### src/rtl/instruction_encoder.sv
// Packs opcode/register/immediate tuples into 32-bit instruction words and streams
// them through a 2-entry FIFO into instruction memory starting at address 0.
module instruction_encoder #(
    parameter int ADDR_W = 8
) (
    input  logic              clk,
    input  logic              rst_n,
    input  logic              start,
    input  logic              in_valid,
    output logic              in_ready,
    input  logic              in_last,
    input  logic [5:0]        opcode,
    input  logic [4:0]        reg1,
    input  logic [4:0]        reg2,
    input  logic [4:0]        reg3,
    input  logic [4:0]        sr_amount,
    input  logic [31:0]       imm,
    output logic              mem_we,
    input  logic              mem_ready,
    output logic [ADDR_W-1:0] mem_addr,
    output logic [31:0]       mem_wdata,
    output logic              done,
    output logic              err_imm,
    output logic              err_ovf
);

    localparam int CAP = 1 << ADDR_W;
    localparam logic [ADDR_W:0] CAP_V  = (ADDR_W + 1)'(CAP);
    localparam logic [ADDR_W:0] LAST_V = (ADDR_W + 1)'(CAP - 1);

    typedef enum logic [1:0] {IDLE, LOAD, DRAIN, DONE} state_t;

    state_t            state_q;
    logic [31:0]       fifo_q [2];
    logic              wr_ptr_q;
    logic              rd_ptr_q;
    logic [1:0]        count_q;
    logic [1:0]        count_d;
    logic [ADDR_W-1:0] addr_q;
    logic [ADDR_W:0]   acc_q;
    logic              done_q;
    logic              err_imm_q;
    logic              err_ovf_q;

    logic              accept;
    logic              retire;
    logic              is_itype;
    logic              imm_fits;
    logic              last_slot;
    logic [31:0]       word;

    assign is_itype  = opcode[4];
    assign imm_fits  = (&imm[31:15]) | (~|imm[31:15]);
    assign last_slot = (acc_q == LAST_V);
    assign word      = is_itype ? {opcode, reg1, reg2, imm[15:0]}
                                : {opcode, reg1, reg2, reg3, sr_amount, 6'b000000};

    // Readiness depends only on registered state, so a full FIFO never passes a word through.
    assign in_ready  = (state_q == LOAD) && !count_q[1] && (acc_q < CAP_V) && !start;
    assign accept    = in_valid && in_ready;
    assign retire    = mem_we && mem_ready;

    always_comb begin
        count_d = count_q;
        case ({accept, retire})
            2'b10:   count_d = count_q + 2'd1;
            2'b01:   count_d = count_q - 2'd1;
            default: count_d = count_q;
        endcase
    end

    always_ff @(posedge clk or negedge rst_n) begin
        if (!rst_n) begin
            state_q   <= IDLE;
            fifo_q[0] <= '0;
            fifo_q[1] <= '0;
            wr_ptr_q  <= 1'b0;
            rd_ptr_q  <= 1'b0;
            count_q   <= '0;
            addr_q    <= '0;
            acc_q     <= '0;
            done_q    <= 1'b0;
            err_imm_q <= 1'b0;
            err_ovf_q <= 1'b0;
        end else if (start) begin
            state_q   <= LOAD;
            wr_ptr_q  <= 1'b0;
            rd_ptr_q  <= 1'b0;
            count_q   <= '0;
            addr_q    <= '0;
            acc_q     <= '0;
            done_q    <= 1'b0;
            err_imm_q <= 1'b0;
            err_ovf_q <= 1'b0;
        end else begin
            count_q <= count_d;
            if (accept) begin
                fifo_q[wr_ptr_q] <= word;
                wr_ptr_q         <= ~wr_ptr_q;
                acc_q            <= acc_q + 1'b1;
                if (is_itype && !imm_fits) begin
                    err_imm_q <= 1'b1;
                end
                if (last_slot && !in_last) begin
                    err_ovf_q <= 1'b1;
                end
            end
            if (retire) begin
                rd_ptr_q <= ~rd_ptr_q;
                addr_q   <= addr_q + 1'b1;
            end
            case (state_q)
                LOAD: begin
                    if (accept && (in_last || last_slot)) begin
                        state_q <= DRAIN;
                    end
                end
                DRAIN: begin
                    if (count_q == 2'd0) begin
                        state_q <= DONE;
                        done_q  <= 1'b1;
                    end
                end
                default: begin
                end
            endcase
        end
    end

    assign mem_we    = (count_q != 2'd0);
    assign mem_wdata = fifo_q[rd_ptr_q];
    assign mem_addr  = addr_q;
    assign done      = done_q;
    assign err_imm   = err_imm_q;
    assign err_ovf   = err_ovf_q;

endmodule

### config.mk
export PLATFORM = asap7
export DESIGN_NAME = instruction_encoder
export DESIGN_NICKNAME = d
export VERILOG_FILES = /design/src/rtl/instruction_encoder.sv
export SDC_FILE = /design/constraint.sdc
export NUM_CORES = 1
export LEC_CHECK = 0
export BUFFER_PORTS_ARGS = -buffer_cell BUFx2_ASAP7_75t_R
export CAP_MARGIN = 20
export CORE_UTILIZATION = 45
export CORNER = TC
export DETAILED_ROUTE_END_ITERATION = 10
export PLACE_DENSITY = 0.79
export SETUP_SLACK_MARGIN = 15.0
export SKIP_LAST_GASP = 1
export SLEW_MARGIN = 15
export SYNTH_ARGS = -nofsm -noshare
export SYNTH_HDL_FRONTEND = slang
export SYNTH_SLANG_ARGS = --single-unit
### constraint.sdc
# times in ps, capacitances in fF
create_clock -name clk -period 250 [get_ports clk]
set_input_delay 25 -clock clk [delete_from_list [all_inputs] [get_ports clk]]
set_output_delay 25 -clock clk [all_outputs]
set_load 5 [all_outputs]
==> results of run 1 <==
power groups by stage:
stage	clock, mW	sequential (mW)	combinational [mW]
2_1_floorplan	0	0.534	0.371
3_3_place_gp	0	0.538	0.460
3_5_place_dp	0	0.541	0.466
4_1_cts	0.228	0.529	0.532
5_1_grt	0.240	0.534	0.568
6_report	0.227	0.529	0.545
path summary, 6_finish.rpt:
kind	start	to	slack, ps
max	rd_ptr_q$_DFFE_PN0P_	mem_wdata[2]	-22
max reg2reg	count_q[1]$_DFFE_PN0P_	count_q[1]$_DFFE_PN0P_	-19
max in group asynchronous	rst_n	fifo_q[31]$_DFFE_PN0P_	191
min	rst_n	fifo_q[60]$_DFFE_PN0P_	6
min in group clk	imm[4]	fifo_q[36]$_DFFE_PN0P_	6
min reg2reg	fifo_q[42]$_DFFE_PN0P_	fifo_q[42]$_DFFE_PN0P_	58
final cells by class:
cell class              instances  area [um2]
clock buffers                  11       1.064
flip-flops and latches         90       34.12
inverters                      87       3.893
fillers                       768       58.66
multi-input cells             315       31.68
well taps                      92       2.683
tie cells                      90       3.937
clock inverters                 4      0.3499
repair buffers                212       20.56
state kept, by name, summed over array words and instances, names as in the netlist:
name and cells:
fifo_q 64, acc_q 9, mem_addr 8, count_q 2, state_q 2, done 1
err_imm 1, err_ovf 1, rd_ptr_q 1, wr_ptr_q 1
Yosys cell counts:
library cell  number  share of area, %
AND2x2            15               1.8
AND3x1            46               5.6
AND4x1             3              0.42
AND5x1             4              0.65
AND5x2             1              0.40
AO21x1            29               3.5
AO31x2             2              0.65
AO32x1             1              0.16
AOI21x1           26               4.2
BUFx12f            1              0.36
BUFx2             27               2.7
BUFx3              2              0.24
BUFx6f             6               1.2
DFFASRHQNx1       90                47
INVx1             85               5.1
INVx3              2              0.20
NAND2x1           46               5.6
NAND3x1            1              0.22
NOR2x1             5              0.61
NOR3x1             1              0.22
OA21x2            76                11
OAI21x1            7               1.1
OR2x2              2              0.24
OR3x1             34               4.1
OR4x1              9               1.3
OR5x1              3              0.48
TIEHIx1            1             0.061
XNOR2x2            4              0.89
cells by family (layout without fill, tap and decap cells):
group                     Yosys count  after routing  share of synthesized area [%]
DFF                                90             90                          47.21
and+or+nand+nor                   170            170                          21.59
xor gates and xnor gates            4              4                         0.8876
other                               1             90                        0.06052
AOI/OAI and AO/OA                 141            141                          20.38
buffers and inverters             123            314                          9.885
worst min-delay path, stage by stage:
cell	delay, ps
BUFx2	13
BUFx2	16
BUFx3	20
BUFx6f	31
stage by stage:
stage	util [%]	setup TNS, ps	setup slack (ps)	power, mW	area [um2]
2_1_floorplan	-	-36.71	-3.770	0.9049	77.08
3_3_place_gp	55.44	-3.968	-3.968	0.9981	87.01
3_5_place_dp	55.44	-15.20	-6.500	1.007	87.01
4_1_cts	61.13	-1185	-17.92	1.290	95.94
5_1_grt	62.63	-2118	-31.27	1.343	98.28
6_report	62.63	-1234	-21.86	1.301	98.28
repair_timing:
item / CTS / global route
pin swaps: 18 / 20
hold buffers: 41 / 0
hold endpoints to repair: 69 / 0
cloned: 9 / 6
setup buffers: 10 / 10
resized for setup: 107 / 29
endpoints found under the setup margin: 112 / 120
layer usage:
metal  up-vias  share of wire (%)  global-route usage [%]
M4          54                 14                   3.760
M5           0                2.6                   2.211
M6           0                  0                       0
M3         445                 50                   19.62
M2        3134                 33                   21.14
M7           -                  0                       0
M1        2202                  -                       -
==> impl_metrics.yaml, run 1 <==
layout:
  final_cell_mix: "116 x BUFx2, 90 x DFFASRHQNx1, 90 x TIEHIx1, 85 x INVx1, 76 x OA21x2"
  layout-drive-gt1-share_pct: 41.29
  syn2layout_area_growth_pct: 35.99
  final_common_cell: "BUFx2"
  n_antenna_cell: 0
  final_net_count: 869
  finalNonFillerCells: 901
worst_setup_path:
  reg2reg_depth: 8
  cp_max_fo: 22
  worst_ep_required_time_ps: 225
  worstSetupStartpointType: "flop"
  cp.depth: 4
  cp_slowest_cell: "DFFASRHQNx1"
  crit_type: "flop to primary output"
  end_kind: "primary output"
  cpLargestDelayFamily: "buffers and inverters"
  critical_path_arrival_ps: 247
  path_common_cell: "BUFx6f"
  crit_path_max_incr_delay_ps: 64
  path_cells: "BUFx6f > BUFx6f > OA21x2 > BUFx4f"
  crit_buf_inv: 3
drt:
  viasPerCell: 6.476
  wl_per_cell_um: 1.909
  drcViolationCount: 0
  wl_m3_um: 867
  wirelength_m2_um: 565
  ant_nets: 0
  first_pass_iters: 4
  totalWireLength_um: 1720
  wl_m4_um: 243
  num_vias: 5835
  initialDrtViolationCount: 83
logic_synthesis:
  ys_seq_elements: 90
  synth_area_um2: 72.27
  synthCells: 529
  syn_area_per_cell_um2: 0.1366
  synth.distinct_cells: 28
  yosysSeqAreaShare_pct: 47.21
  ys_warn_count: 1
global_routing:
  grt_pass1_wl_um: 2640
  grt_overflow: 0
  track_usage_pct: 9.575
  grt_pass1_vias: 5493
  grt_max_degree: 57
sta:
  fmax_ghz: 3.678
  holdWs_ps: 5.844
  rsz0062_at_grt: "true"
  fin_ws_ps: -21.86
  report.final.slew_viol_count: 0
  post-route-period-util_pct: 108.7
  hold_viol: 0
  slew_headroom_pct: 59.02
  fin_crit_ps: 271.9
  setup_viol: 98
  fin_skew_ps: 5.297
  tightest_slew_ps: 131.1
power:
  ir_drop_v: 0.004961
  switching_share_pct: 35.96
  seqPwrFrac_pct: 40.7
  power_frac_comb_pct: 41.9
  intPower_uw: 833.2
  p_leak_nw: 79.17
  clkPwrFrac_pct: 17.4
  p_per_area_nw_per_um2: 13240
  p_sw_uw: 467.9
hold_path:
  hp-class: "input pin to async pin"
placed_design:
  place_congestion: 0.5427
  dpl.cell_count: 811
  io_buffers: 108
  dp.final_hpwl_um: 1101
cts:
  root_buffer: "BUFx4"
  h-tree-depth: 3
  cts_buffer_depth: 2
  clk_pin_slew_ps: 28
  numCtsBuffers: 9
  cts_tree: "built"
  clock_latency_ps: 67
  cts.sinks: 90
floorplan:
  die-area_um2: 215.3
  initial_core_util_pct: 46.05
  die_h_um: 14.67
  rows: 46
  dieWidth_um: 14.67
  core_um2: 156.9
  top_level_ports: 109
outcome:
  violations: "negative setup slack"
  status: "finished with violations"
flow_run:
  cap_violations: 0
(Power assumes the default switching activity.)
==> inputs of run 2 (changes only) <==
--- a/config.mk
+++ b/config.mk
@@ -10,6 +10,7 @@
 export CORE_UTILIZATION = 45
 export CORNER = TC
 export DETAILED_ROUTE_END_ITERATION = 10
+export MAX_ROUTING_LAYER = M5
 export PLACE_DENSITY = 0.79
 export SETUP_SLACK_MARGIN = 15.0
 export SKIP_LAST_GASP = 1
==> run 2 against run 1 <==
  * The run still ends with negative setup slack unresolved
  * Register-to-register slack worse by 6 ps
  * Fmax fell by 1.2%
  * Flip-flop and latch count stayed put
  * Sequential share of layout area decreased by 0.49 points
  * Count of clock-buffer cells in the layout grew 1
  * Core utilization increased by 0.89 points
  * Combinational power is 1% higher
  * Wire length barely moved
  * Final area is 1.4% higher
  * Critical path type is now flop to flop
  * Largest cell class unchanged
  * Largest power group unchanged
==> impl_metrics.yaml, run 2 (synthesis gave the netlist of run 1 again) <==
outcome:
  status: "finished with violations"
  violations: "negative setup slack"
worst_setup_path:
  worstSetupStartpointType: "flop"
  cp_slowest_cell: "DFFASRHQNx1"
  crit_buf_inv: 2
  crit_path_max_incr_delay_ps: 73
  crit_type: "flop to flop"
  worst_ep_required_time_ps: 300
  end_kind: "flop"
  critical_path_arrival_ps: 325
  critPathLaunch: "count_q[1]$_DFFE_PN0P_"
  path_common_cell: "BUFx6f"
  reg2reg_depth: 6
  path_cells: "NAND2x1 > OR5x2 > BUFx6f > NOR2x2 > BUFx6f > OA21x2"
  r2r_start: "count_q[1]$_DFFE_PN0P_"
  cp.depth: 6
  r2r_setup_slack_ps: -25
  cp-endpoint: "fifo_q[31]$_DFFE_PN0P_"
  cpLargestDelayFamily: "simple AND/OR/NAND/NOR gates"
  r2r_end: "fifo_q[31]$_DFFE_PN0P_"
  cp_max_fo: 8
power:
  p_per_area_nw_per_um2: 13360
  ir_drop_v: 0.003934
  p_leak_nw: 82.41
floorplan:
  dieWidth_um: 14.67
  die-area_um2: 215.3
  initial_core_util_pct: 46.05
  rows: 46
  top_level_ports: 109
  core_um2: 156.9
  die_h_um: 14.67
layout:
  top_register: "fifo_q"
  final_common_cell: "BUFx2"
  final_net_count: 872
  syn2layout_area_growth_pct: 37.93
  n_antenna_cell: 0
  largest_reg_flops: 64
  finalNonFillerCells: 904
  final_area_um2: 99.68
  final_cell_mix: "114 x BUFx2, 90 x DFFASRHQNx1, 90 x TIEHIx1, 84 x INVx1, 76 x OA21x2"
  layout-drive-gt1-share_pct: 41.75
sta:
  holdWs_ps: 4.569
  fin_skew_ps: 4.949
  fin_crit_ps: 275.1
  slew_headroom_pct: 61.39
  setup_viol: 112
  rsz0062_at_grt: "true"
  post-route-period-util_pct: 110.0
  fin_ws_ps: -25.10
  fmax_ghz: 3.635
  report.final.slew_viol_count: 0
  tightest_slew_ps: 123.5
  hold_viol: 0
global_routing:
  grt_overflow: 0
  grt_pass1_wl_um: 2648
  track_usage_pct: 12.59
  grt_pass1_vias: 5557
  grt_max_degree: 57
placed_design:
  place_congestion: 0.5941
  dp.final_hpwl_um: 1098
  io_buffers: 108
  placed_area_um2: 87.01
  dp_slack_ps: -10.25
  dpl.cell_count: 811
drt:
  ant_nets: 0
  drcViolationCount: 0
  first_pass_iters: 4
  totalWireLength_um: 1721
  viasPerCell: 6.423
  num_vias: 5806
  initialDrtViolationCount: 130
  wl_per_cell_um: 1.904
cts:
  numCtsBuffers: 9
  cts_buffer_depth: 2
  clk_pin_slew_ps: 27
  cts.sinks: 90
  root_buffer: "BUFx4"
  cts_tree: "built"
  clock_latency_ps: 66
  h-tree-depth: 3
hold_path:
  hp-class: "input pin to async pin"
flow_run:
  cap_violations: 0
-- run 2: cell count changes in the layout (fill, tap and decap cells not counted), moves of 2 or more --
cell,before,now
BUFx12f,6,13
BUFx2,116,114
BUFx3,33,36
BUFx6f,31,25
-- run 2: tightest hold or removal path: stages --
cell    delay (ps)
BUFx2           13
BUFx2           16
BUFx3           20
BUFx6f          31
-- run 2: worst min-delay path by stage --
stage                     startpoint                     end  slack (ps)  cells past startpoint
after floorplan                rst_n    acc_q[0]$_DFFE_PN0P_           4                      0
after global placement         rst_n  fifo_q[48]$_DFFE_PN0P_          38                      1
after detailed placement       rst_n  fifo_q[48]$_DFFE_PN0P_          38                      1
after CTS                    reg2[4]  fifo_q[52]$_DFFE_PN0P_           5                      4
after global routing         reg2[4]  fifo_q[52]$_DFFE_PN0P_           2                      4
final                          rst_n  fifo_q[18]$_DFFE_PN0P_           5                      4
-- run 2: metal layers --
layer / vias to the layer above / track usage, % / wire (um)
M4: 46 / 3.834 / 212
M2: 3166 / 21.46 / 588
M7: - / - / 0
M3: 386 / 19.83 / 875
M6: 0 / - / 0
M1: 2208 / - / -
M5: 0 / 1.998 / 44
-- run 2: final cells by class --
type / count / area (um2)
inverter: 87 / 3.907
tap: 92 / 2.683
clock buffer: 12 / 1.371
sequential: 90 / 34.12
tie: 90 / 3.937
fill: 802 / 57.26
multi-input combinational: 315 / 31.70
timing repair buffer: 215 / 21.70
clock inverter: 3 / 0.2770
-- run 2: timing repair --
action,4_1_cts,5_1_grt
pin swaps,18,23
hold endpoints to repair,70,0
setup buffers,16,8
hold buffers,41,0
resized for setup,122,23
gates cloned,12,3
endpoints found under the setup margin,118,122
-- run 2: per-stage QoR --
step,utilization (%),setup TNS [ps],power (mW)
floorplan,-,-36.71,0.9049
global placement,55.44,-3.992,0.9982
detailed placement,55.44,-118.4,1.006
CTS,62.41,-682.8,1.323
global route,63.52,-2312,1.374
finish,63.52,-1680,1.332
-- run 2: power breakdown --
part           internal, mW  switching (mW)  total, mW
sequential            0.477          0.0519      0.529
combinational         0.280           0.271      0.551
clock                 0.106           0.146      0.252
==> inputs of run 3 (changes only) <==
--- a/config.mk
+++ b/config.mk
@@ -11,8 +11,7 @@
 export CORNER = TC
 export DETAILED_ROUTE_END_ITERATION = 10
 export MAX_ROUTING_LAYER = M5
-export PLACE_DENSITY = 0.79
-export SETUP_SLACK_MARGIN = 15.0
+export PLACE_DENSITY = 0.77
 export SKIP_LAST_GASP = 1
 export SLEW_MARGIN = 15
 export SYNTH_ARGS = -nofsm -noshare
==> run 3 against run 2 <==
  * The run still ends with negative setup slack unresolved
  * Largest power group unchanged
  * Via count up 0.78%
  * Die area stayed put
  * Total power is 3.3% higher
  * Sequential power increased by 0.9%
  * Global-route usage rose by 0.38 points
  * Wire length up 3.6%
  * Clock power up 7%
  * Highest routed layer unchanged
  * Critical path depth increased by 1
  * Count of clock-buffer cells in the layout up 1
==> impl_metrics.yaml, run 3 (synthesis gave the netlist of run 1 again) <==
outcome:
  status: "finished with violations"
  violations: "negative setup slack"
placed_design:
  place_congestion: 0.6141
  placed_area_um2: 86.63
  dp_slack_ps: -15.91
  io_buffers: 108
  dp.final_hpwl_um: 1061
global_routing:
  grt_pass1_wl_um: 2708
  track_usage_pct: 12.97
  grt_overflow: 0
  grt_pass1_vias: 5538
  grt_max_degree: 91
worst_setup_path:
  crit_type: "flop to flop"
  path_common_cell: "BUFx6f"
  critical_path_arrival_ps: 332
  worst_ep_required_time_ps: 301
  end_kind: "flop"
  cp_slowest_cell: "OR5x2"
  crit_buf_inv: 3
  cpLargestDelayFamily: "simple AND/OR/NAND/NOR gates"
  worstSetupStartpointType: "flop"
  path_cells: "BUFx3 > NAND2x1 > OR5x2 > BUFx6f > NOR2x2 > BUFx6f > OA21x2"
  cp.depth: 7
  reg2reg_depth: 7
  cp_max_fo: 6
  crit_path_max_incr_delay_ps: 70
cts:
  cts_tree: "built"
  cts_buffer_depth: 2
  clk_pin_slew_ps: 29
  h-tree-depth: 3
  root_buffer: "BUFx4"
  numCtsBuffers: 9
  cts.sinks: 90
  clock_latency_ps: 67
flow_run:
  cap_violations: 0
layout:
  top_register: "fifo_q"
  largest_reg_flops: 64
  layout-drive-gt1-share_pct: 42.80
  final_common_cell: "BUFx2"
  final_area_um2: 99.87
  n_antenna_cell: 0
  final_net_count: 865
  syn2layout_area_growth_pct: 38.19
  final_cell_mix: "116 x BUFx2, 90 x DFFASRHQNx1, 90 x TIEHIx1, 85 x INVx1, 76 x OA21x2"
hold_path:
  hp-class: "input pin to flop"
  hold_depth: 4
sta:
  fin_crit_ps: 281.8
  finalSetupTns_ps: -2123
  slew_headroom_pct: 47.07
  post-route-period-util_pct: 112.7
  setup_viol: 111
  tightest_slew_ps: 169.4
  fmax_ghz: 3.548
  report.final.slew_viol_count: 0
  fin_skew_ps: 4.606
  fin_ws_ps: -31.84
  holdWs_ps: 3.777
  rsz0062_at_grt: "true"
  hold_viol: 0
floorplan:
  top_level_ports: 109
  initial_core_util_pct: 46.05
  dieWidth_um: 14.67
  rows: 46
  die_h_um: 14.67
  core_um2: 156.9
  die-area_um2: 215.3
power:
  power_frac_comb_pct: 41.6
  p_leak_nw: 81.60
  ir_drop_v: 0.004885
  p_sw_uw: 479.0
  switching_share_pct: 34.83
  seqPwrFrac_pct: 38.8
  intPower_uw: 896.2
  clkPwrFrac_pct: 19.6
  p_per_area_nw_per_um2: 13770
drt:
  initialDrtViolationCount: 173
  wl_per_cell_um: 1.986
  ant_nets: 0
  totalWireLength_um: 1783
  num_vias: 5851
  viasPerCell: 6.516
  drcViolationCount: 0
  first_pass_iters: 4
-- run 3: changes by cell type in the layout (fill, tap and decap cells not counted), moves of 2 or more --
cell / before / now
INVx5: 3 / 0
BUFx3: 36 / 22
BUFx6f: 25 / 46
BUFx12f: 13 / 7
BUFx10: 1 / 3
NAND2x1: 45 / 30
BUFx4f: 27 / 17
BUFx2: 114 / 116
INVx3: 2 / 5
NAND2x2: 1 / 16
-- run 3: metrics by stage --
| step | util, % | instances | power (mW) |
|---|---|---|---|
| floorplan | - | 618 | 0.9016 |
| global placement | 55.20 | 809 | 0.9977 |
| detailed placement | 55.20 | 809 | 1.006 |
| CTS | 62.22 | 887 | 1.360 |
| global route | 63.64 | 898 | 1.420 |
| finish | 63.64 | 898 | 1.375 |
-- run 3: worst register-to-register path, delay by kind of cell, from the launching register on --
kind,cells,stage delay [ps]
simple gates,3,101
buf+inv,3,80
flops,1,62
compound gates,1,24
-- run 3: cell type report --
class,instances,area (um2)
Fill cell,765,57.07
Tap cell,92,2.683
Tie cell,90,3.937
Clock inverter,3,0.2187
Inverter,87,3.864
Sequential cell,90,34.12
Multi-Input combinational cell,316,32.62
Clock buffer,13,1.604
Timing Repair Buffer,207,20.83
-- run 3: power by group through the flow --
stage,Combinational (mW),Sequential (mW),Clock [mW]
after floorplan,0.368,0.534,0
after global placement,0.460,0.537,0
after detailed placement,0.466,0.539,0
after CTS,0.557,0.533,0.270
after global routing,0.596,0.539,0.284
final,0.572,0.534,0.269
-- run 3: metal layers --
metal / routed length (um) / global-route usage, % / up-vias
M7: 0 / - / -
M6: 0 / - / 0
M5: 51 / 2.599 / 0
M4: 214 / 3.480 / 67
M3: 899 / 20.59 / 441
M2: 617 / 21.86 / 3144
M1: - / - / 2199
-- run 3: final timing paths --
path | slack, ps | startpoint | endpoint
worst max-delay path | -32 | count_q[1]$_DFFE_PN0P_ | fifo_q[5]$_DFFE_PN0P_
worst min-delay path | 4 | imm[3] | fifo_q[35]$_DFFE_PN0P_
worst max register to register | -32 | count_q[1]$_DFFE_PN0P_ | fifo_q[5]$_DFFE_PN0P_
worst min register to register | 58 | done$_DFFE_PN0P_ | done$_DFFE_PN0P_
max in group asynchronous | 184 | rst_n | mem_addr[2]$_DFFE_PN0P_
min in group asynchronous | 9 | rst_n | fifo_q[49]$_DFFE_PN0P_
-- run 3: repair_timing --
action,in CTS,in global routing
hold endpoints to repair,130,4
pin swaps,20,15
endpoints found under the setup margin,107,113
hold buffers,40,1
setup buffers,12,6
gates resized for setup,141,32
cloned,11,7
